===== src/rtl/pkt_err_detector_p_pkg.sv =====
// pkt_err_pkg: shared state, error-code and check-mode definitions for the packet error detector
package pkt_err_pkg;
    typedef enum logic [2:0] {HUNT, HDR1, BODY, CHK, GAP} state_t;
    typedef enum logic [2:0] {
        ERR_NONE  = 3'd0,
        ERR_SHORT = 3'd1,
        ERR_LONG  = 3'd2,
        ERR_CHK   = 3'd3,
        ERR_HDR   = 3'd4
    } err_code_t;
    localparam int CHK_SUM = 0;
    localparam int CHK_XOR = 1;
endpackage


===== src/rtl/pkt_err_detector_p_if.sv =====
// pkt_err_detector_p_if: byte stream in, packet status out
interface pkt_err_detector_p_if #(parameter int CNT_W = 16);
    logic [7:0]       data;
    logic             data_valid;
    logic             error;
    logic [2:0]       err_code;
    logic             pkt_ok;
    logic [CNT_W-1:0] good_cnt;
    logic [CNT_W-1:0] bad_cnt;
    modport master (output data, data_valid, input error, err_code, pkt_ok, good_cnt, bad_cnt);
    modport slave  (input data, data_valid, output error, err_code, pkt_ok, good_cnt, bad_cnt);
endinterface


===== src/rtl/pkt_err_detector_p_accum.sv =====
// pkt_chk_accum: registered 8-bit body checksum, modulo-256 sum or XOR fold
module pkt_chk_accum
    import pkt_err_pkg::*;
#(
    parameter int CHK_MODE = CHK_SUM
) (
    input  logic       clk,
    input  logic       reset,
    input  logic       clr,
    input  logic       en,
    input  logic [7:0] din,
    output logic [7:0] acc
);
    logic [7:0] acc_d, acc_q;
    always_comb acc_d = clr ? 8'd0 : en ? (CHK_MODE == CHK_XOR ? acc_q ^ din : acc_q + din) : acc_q;
    always_ff @(posedge clk) begin
        if (!reset) acc_q <= 8'd0;
        else acc_q <= acc_d;
    end
    assign acc = acc_q;
endmodule


===== src/rtl/pkt_err_detector_p.sv =====
// pkt_err_detector_p: frames SYNC0 SYNC1 body check packets and reports malformed ones
module pkt_err_detector_p
    import pkt_err_pkg::*;
#(
    parameter logic [7:0] SYNC0    = 8'hBE,
    parameter logic [7:0] SYNC1    = 8'hEF,
    parameter int         BODY_LEN = 8,
    parameter int         CHK_MODE = CHK_SUM,
    parameter int         CNT_W    = 16
) (
    input logic               clk,
    input logic               reset,
    pkt_err_detector_p_if.slave bus
);
    localparam logic [7:0] LAST = 8'(BODY_LEN - 1);
    state_t           state_d, state_q;
    logic [7:0]       cnt_d, cnt_q;
    logic             error_d, error_q;
    err_code_t        code_d, code_q;
    logic             pkt_ok_d, pkt_ok_q;
    logic [CNT_W-1:0] good_d, good_q, bad_d, bad_q;
    err_code_t        ev;
    logic             clr, en, ok, clear_err;
    logic [7:0]       acc;
    logic             is_s0, is_s1;

    assign is_s0 = bus.data == SYNC0;
    assign is_s1 = bus.data == SYNC1;

    pkt_chk_accum #(.CHK_MODE(CHK_MODE)) u_accum (
        .clk  (clk),
        .reset(reset),
        .clr  (clr),
        .en   (en),
        .din  (bus.data),
        .acc  (acc)
    );

    always_comb begin
        state_d   = state_q;
        cnt_d     = cnt_q;
        ev        = ERR_NONE;
        ok        = 1'b0;
        clr       = 1'b0;
        en        = 1'b0;
        clear_err = 1'b0;
        if (bus.data_valid) begin
            case (state_q)
                HUNT: state_d = is_s0 ? HDR1 : HUNT;
                HDR1: begin
                    state_d = is_s1 ? BODY : is_s0 ? HDR1 : HUNT;
                    clr     = is_s1;
                    cnt_d   = is_s1 ? 8'd0 : cnt_q;
                    ev      = (is_s1 || is_s0) ? ERR_NONE : ERR_HDR;
                end
                BODY: begin
                    en        = !is_s0;
                    clear_err = !is_s0 && cnt_q == 8'd0;
                    cnt_d     = is_s0 ? cnt_q : cnt_q + 8'd1;
                    state_d   = is_s0 ? HDR1 : cnt_q == LAST ? CHK : BODY;
                    ev        = is_s0 ? ERR_SHORT : ERR_NONE;
                end
                CHK: begin
                    ok      = !is_s0 && bus.data == acc;
                    state_d = is_s0 ? HDR1 : GAP;
                    ev      = is_s0 ? ERR_SHORT : ok ? ERR_NONE : ERR_CHK;
                end
                GAP: begin
                    state_d = is_s0 ? HDR1 : HUNT;
                    ev      = is_s0 ? ERR_NONE : ERR_LONG;
                end
                default: state_d = HUNT;
            endcase
        end
        // a fresh error always wins over the first-body-byte clear
        error_d  = ev != ERR_NONE ? 1'b1 : clear_err ? 1'b0 : error_q;
        code_d   = ev != ERR_NONE ? ev : clear_err ? ERR_NONE : code_q;
        pkt_ok_d = ok;
        good_d   = ok && !(&good_q) ? good_q + 1'b1 : good_q;
        bad_d    = ev != ERR_NONE && !(&bad_q) ? bad_q + 1'b1 : bad_q;
    end

    always_ff @(posedge clk) begin
        if (!reset) begin
            state_q  <= HUNT;
            cnt_q    <= 8'd0;
            error_q  <= 1'b0;
            code_q   <= ERR_NONE;
            pkt_ok_q <= 1'b0;
            good_q   <= '0;
            bad_q    <= '0;
        end else begin
            state_q  <= state_d;
            cnt_q    <= cnt_d;
            error_q  <= error_d;
            code_q   <= code_d;
            pkt_ok_q <= pkt_ok_d;
            good_q   <= good_d;
            bad_q    <= bad_d;
        end
    end

    assign bus.error    = error_q;
    assign bus.err_code = code_q;
    assign bus.pkt_ok   = pkt_ok_q;
    assign bus.good_cnt = good_q;
    assign bus.bad_cnt  = bad_q;
endmodule


===== src/flat_wrapper.sv =====
// flat-port wrapper written by rule: the top's interface ports become plain ports
module pkt_err_detector_p_flat import pkt_err_pkg::*;
#(
    parameter logic [7:0] SYNC0    = 8'hBE,
    parameter logic [7:0] SYNC1    = 8'hEF,
    parameter int         BODY_LEN = 8,
    parameter int         CHK_MODE = CHK_SUM,
    parameter int         CNT_W    = 16
)
  (clk, reset, bus_data, bus_data_valid, bus_error, bus_err_code, bus_pkt_ok, bus_good_cnt, bus_bad_cnt);
  pkt_err_detector_p_if #(.CNT_W(CNT_W)) bus_i ();
  input logic clk;
  input logic reset;
  input wire logic [$bits(bus_i.data)-1:0] bus_data;
  input wire logic [$bits(bus_i.data_valid)-1:0] bus_data_valid;
  output wire logic [$bits(bus_i.error)-1:0] bus_error;
  output wire logic [$bits(bus_i.err_code)-1:0] bus_err_code;
  output wire logic [$bits(bus_i.pkt_ok)-1:0] bus_pkt_ok;
  output wire logic [$bits(bus_i.good_cnt)-1:0] bus_good_cnt;
  output wire logic [$bits(bus_i.bad_cnt)-1:0] bus_bad_cnt;
  assign bus_i.data = bus_data;
  assign bus_i.data_valid = bus_data_valid;
  assign bus_error = bus_i.error;
  assign bus_err_code = bus_i.err_code;
  assign bus_pkt_ok = bus_i.pkt_ok;
  assign bus_good_cnt = bus_i.good_cnt;
  assign bus_bad_cnt = bus_i.bad_cnt;
  pkt_err_detector_p #(.SYNC0(SYNC0), .SYNC1(SYNC1), .BODY_LEN(BODY_LEN), .CHK_MODE(CHK_MODE), .CNT_W(CNT_W)) u_core (.clk(clk), .reset(reset), .bus(bus_i));
endmodule

===== config.mk =====
export PLATFORM = asap7
export DESIGN_NAME = pkt_err_detector_p_flat
export DESIGN_NICKNAME = d
export VERILOG_FILES = /design/src/rtl/pkt_err_detector_p_pkg.sv /design/src/rtl/pkt_err_detector_p_if.sv /design/src/rtl/pkt_err_detector_p_accum.sv /design/src/rtl/pkt_err_detector_p.sv /design/src/flat_wrapper.sv
export SDC_FILE = /design/constraint.sdc
export NUM_CORES = 1
export LEC_CHECK = 0
export BUFFER_PORTS_ARGS = -buffer_cell BUFx3_ASAP7_75t_R
export CAP_MARGIN = 10
export CORE_AREA = 0.8 0.8 12.9 13.1
export CORNER = TC
export DETAILED_ROUTE_END_ITERATION = 10
export DIE_AREA = 0 0 13.7 13.9
export GPL_TIMING_DRIVEN = 1
export PLACE_DENSITY_LB_ADDON = 0.3
export SLEW_MARGIN = 20
export SYNTH_ARGS = -nofsm -noshare
export SYNTH_HDL_FRONTEND = slang
export SYNTH_SLANG_ARGS = --single-unit
export TNS_END_PERCENT = 1

===== constraint.sdc =====
# times in ps, capacitances in fF
create_clock -name clk -period 370 [get_ports clk]
set_input_delay 18.5 -clock clk [delete_from_list [all_inputs] [get_ports clk]]
set_output_delay 18.5 -clock clk [all_outputs]
set_load 0.5 [all_outputs]

==> flow_metrics.env <==
export IMPL_critPathSlowestCell="OR5x1"
export IMPL_dp_slack_ps=15.24
export IMPL_yosysTopAreaCell="DFFHQNx1"
export IMPL_avgSynthCellArea_sq_um=0.1220
export IMPL_yosysWarnings=1
export IMPL_drv_slew=0
export IMPL_status="finished, final reports clean"
export IMPL_whs_endpoint="u_core.u_accum.acc[5]"
export IMPL_setup_ws_ps=11.88
export IMPL_pin_count=48
export IMPL_yosysSeqAreaShare_pct=32.65
export IMPL_cts_resized_gates=0
export IMPL_p_leak_nw=59.50
export IMPL_grt_pass1_wl_um=1566
export IMPL_num_vias=3669
export IMPL_layout_drive_gt1_share_pct=39.32
export IMPL_wl_per_cell_um=1.668
export IMPL_synthTopCellsByArea="DFFHQNx1 (33%), INVx1 (5.7%), OA21x2 (5.3%)"
export IMPL_first_pass_iters=4
export IMPL_drt_iter0_markers=89
export IMPL_synth_area_sq_um=50.01
export IMPL_fillCellCount=757
export IMPL_ir_drop_mv=1.584
export IMPL_rows=45
export IMPL_ys_ff_latch=56
export IMPL_end_kind="flop"
export IMPL_critPathLaunch="u_core.bus.bad_cnt[4]"
export IMPL_cts_buffers=5
export IMPL_die_x_um=13.70
export IMPL_place_congestion=0.5363
export IMPL_power_total_w=0.0002925
export IMPL_post_dp_cell_area_sq_um=56.98
export IMPL_finalSetupViolCount=0
export IMPL_worstSetupPathType="reg -> reg"
export IMPL_cts_path_max_buffers=2
export IMPL_ff2ff_setup_slack_ps=12
export IMPL_critical_path_max_fanout=14
export IMPL_coreArea_sq_um=146.3
export IMPL_finalInstanceArea_sq_um=57.87
export IMPL_cts_tree="built"
export IMPL_reg2reg_depth=8
export IMPL_clk_pin_slew_ps=29
export IMPL_antennaDiodeCount=0
export IMPL_syn_nets=423
export IMPL_hold_path_cell_count=4
export IMPL_dp_cells=549
export IMPL_max_freq_ghz=2.792
export IMPL_syn_to_final_growth_pct=15.72
export IMPL_drt_vias_per_instance=6.575
export IMPL_clock_skew_ps=3.532
export IMPL_initial_core_util_pct=34.18
export IMPL_power_density_nw_per_um2=5055
export IMPL_tns_ps=0
export IMPL_rr_startpoint="u_core.bus.bad_cnt[4]"
export IMPL_dp_hpwl_um=716.4
export IMPL_cts_root_buffer="BUFx4"
export IMPL_critical_path_top_delay_family="simple AND/OR/NAND/NOR gates"
export IMPL_slew_limit_headroom_pct=70.58
export IMPL_cp_cell_sequence="OR5x1 -> OR5x1 -> OR3x1 -> NOR2x1 -> AO21x2 -> BUFx6f -> OAI21x1 -> OA211x2"
export IMPL_finalHoldViolations=0
export IMPL_drc=0
export IMPL_insertion_delay_ps=60
export IMPL_cp_required_ps=428
export IMPL_ant_nets=0
export IMPL_yosysUniqueCellTypes=33
export IMPL_die_area_sq_um=190.4
export IMPL_grt_use_total_pct=6.196
export IMPL_drt_wl_total_um=931
export IMPL_clock_sinks=56
export IMPL_cp_arrival_ps=416
export IMPL_hp_start="bus_data[5]"
export IMPL_grt_max_degree=43
export IMPL_die_h_um=13.90
export IMPL_synth_top_cell_area_share_pct=32.65
export IMPL_final_instance_count_excl_fill=558
export IMPL_hold_path_class="in -> reg"
export IMPL_async_reset_ff_share_pct=0
export IMPL_grt_setup_unrepaired="no"
export IMPL_gr_total_overflow=0
export IMPL_reg2reg_to="u_core.bus.bad_cnt[2]"
export IMPL_netlist_instances=410
export IMPL_crit_buf_inv=1
export IMPL_synth_main_ff_cell="DFFHQNx1"
export IMPL_portBuffers=47
export IMPL_worstMarginPinSlew_ps=94.13
export IMPL_fin_crit_ps=358.1
export IMPL_htree_num_levels=2
export IMPL_critPathLaunchType="flop"
export IMPL_maxCapViolations=0
export IMPL_layout_nets=481
export IMPL_finalCritPeriodShare_pct=96.79
export IMPL_grt_pass1_vias=3474
export IMPL_slowest_delay_ps=64
export IMPL_cp_common_cell="OR5x1"
[report_power, final]
| part | switching (W) | total [W] | internal [W] |
|---|---|---|---|
| combinational | 0.0000133 | 0.0000237 | 0.0000104 |
| sequential | 0.000000453 | 0.000179 | 0.000179 |
| clock | 0.0000552 | 0.0000898 | 0.0000346 |
| total | 0.0000689 | 0.000293 | 0.000224 |
[flip-flops by register name, indices dropped and copies added, names as in the netlist]
register             cells
u_core.bus.error         1
u_core.state_q           3
u_core.u_accum.acc       8
u_core.bus.pkt_ok        1
u_core.bus.good_cnt     16
u_core.bus.bad_cnt      16
u_core.cnt_q             8
u_core.bus.err_code      3
[worst max-delay path by stage]
stage | slack, ps | cells past startpoint | end
floorplan | 16 | 8 | u_core.bus.bad_cnt[14]
global placement | 18 | 8 | u_core.bus.bad_cnt[5]
detailed placement | 15 | 8 | u_core.bus.bad_cnt[5]
CTS | 12 | 8 | u_core.bus.bad_cnt[2]
global route | 3 | 8 | u_core.bus.bad_cnt[2]
finish | 12 | 8 | u_core.bus.bad_cnt[2]
[stage by stage]
step           hold slack (ps)  utilization (%)
5_1_grt                  1.491            39.55
3_5_place_dp             57.69            38.94
3_3_place_gp             56.65            38.94
2_1_floorplan            37.01                -
6_report                 3.103            39.55
4_1_cts                  1.799            39.55
[layout make-up]
type	count	area [sq um]	area share, %
sequential	56	16.33	28.22
multi-input combinational	271	29.26	50.57
timing repair buffer	69	6.065	10.48
inverter	65	2.843	4.913
tap	90	2.624	4.535
clock buffer	7	0.7436	1.285
[worst min-delay path, stage by stage]
cell and delay [ps]:
BUFx3 18, OAI21x1 10, AO31x2 20, AND3x1 14
[what timing repair did]
action,4_1_cts,5_1_grt
hold buffers,2,0
hold endpoints to repair,3,0
setup buffers,0,0
[cells by family (layout without fill, tap and decap cells)]
kind of cell | Yosys count | in the layout | share of synthesized area (%)
compound gates | 104 | 104 | 24.37
xor+xnor | 17 | 17 | 5.510
fa+ha+maj | 5 | 5 | 1.603
buf+inv | 83 | 141 | 8.834
flops | 56 | 56 | 32.65
simple gates | 145 | 145 | 27.03
[cells in the mapped netlist (all sizes together) (3+ instances only)]
library cell  number
INV               65
DFFHQN            56
OR3               30
OA21              26
AND3              24
OA211             22
AND2              19
NOR2              19
BUF               18
AO21              16
OAI21             15
OR2               13
AOI21             12
NAND2             11
XOR2               9
AND4               8
XNOR2              8
AND5               7
AO31               5
OR4                5
OR5                5
NOR3               4
AO32               3
MAJ                3
[per-layer routing]
layer / wire (um) / track usage (%)
M4: 56 / 2.184
M2: 414 / 14.37
M5: 18 / 1.438
M6: 0 / 0
M7: 0 / 0
M3: 441 / 12.10
[cells in the final DEF, fill, tap and decap left out]
master     n
BUFx6f     1
BUFx4f     2
FAx1       2
AO21x2     1
AOI21x1   12
OR4x1      5
OR3x1     30
INVx1     65
OA31x2     1
AND4x1     8
BUFx2      2
MAJx2      3
OA211x2   22
OA21x2    26
DFFHQNx1  56
XNOR2x1    2
OR5x1      5
AO32x1     3
NOR3x1     4
XNOR2x2    6
AND2x2    19
BUFx4      5
AND5x1     7
AO31x2     5
AO211x2    1
OA22x2     2
AO21x1    15
OR2x2     13
AND3x1    24
XOR2x2     9
NAND2x1   11
OAI21x1   15
AO221x1    1
NOR2x1    19
BUFx3     66
Power figures use the tool's default switching activity.
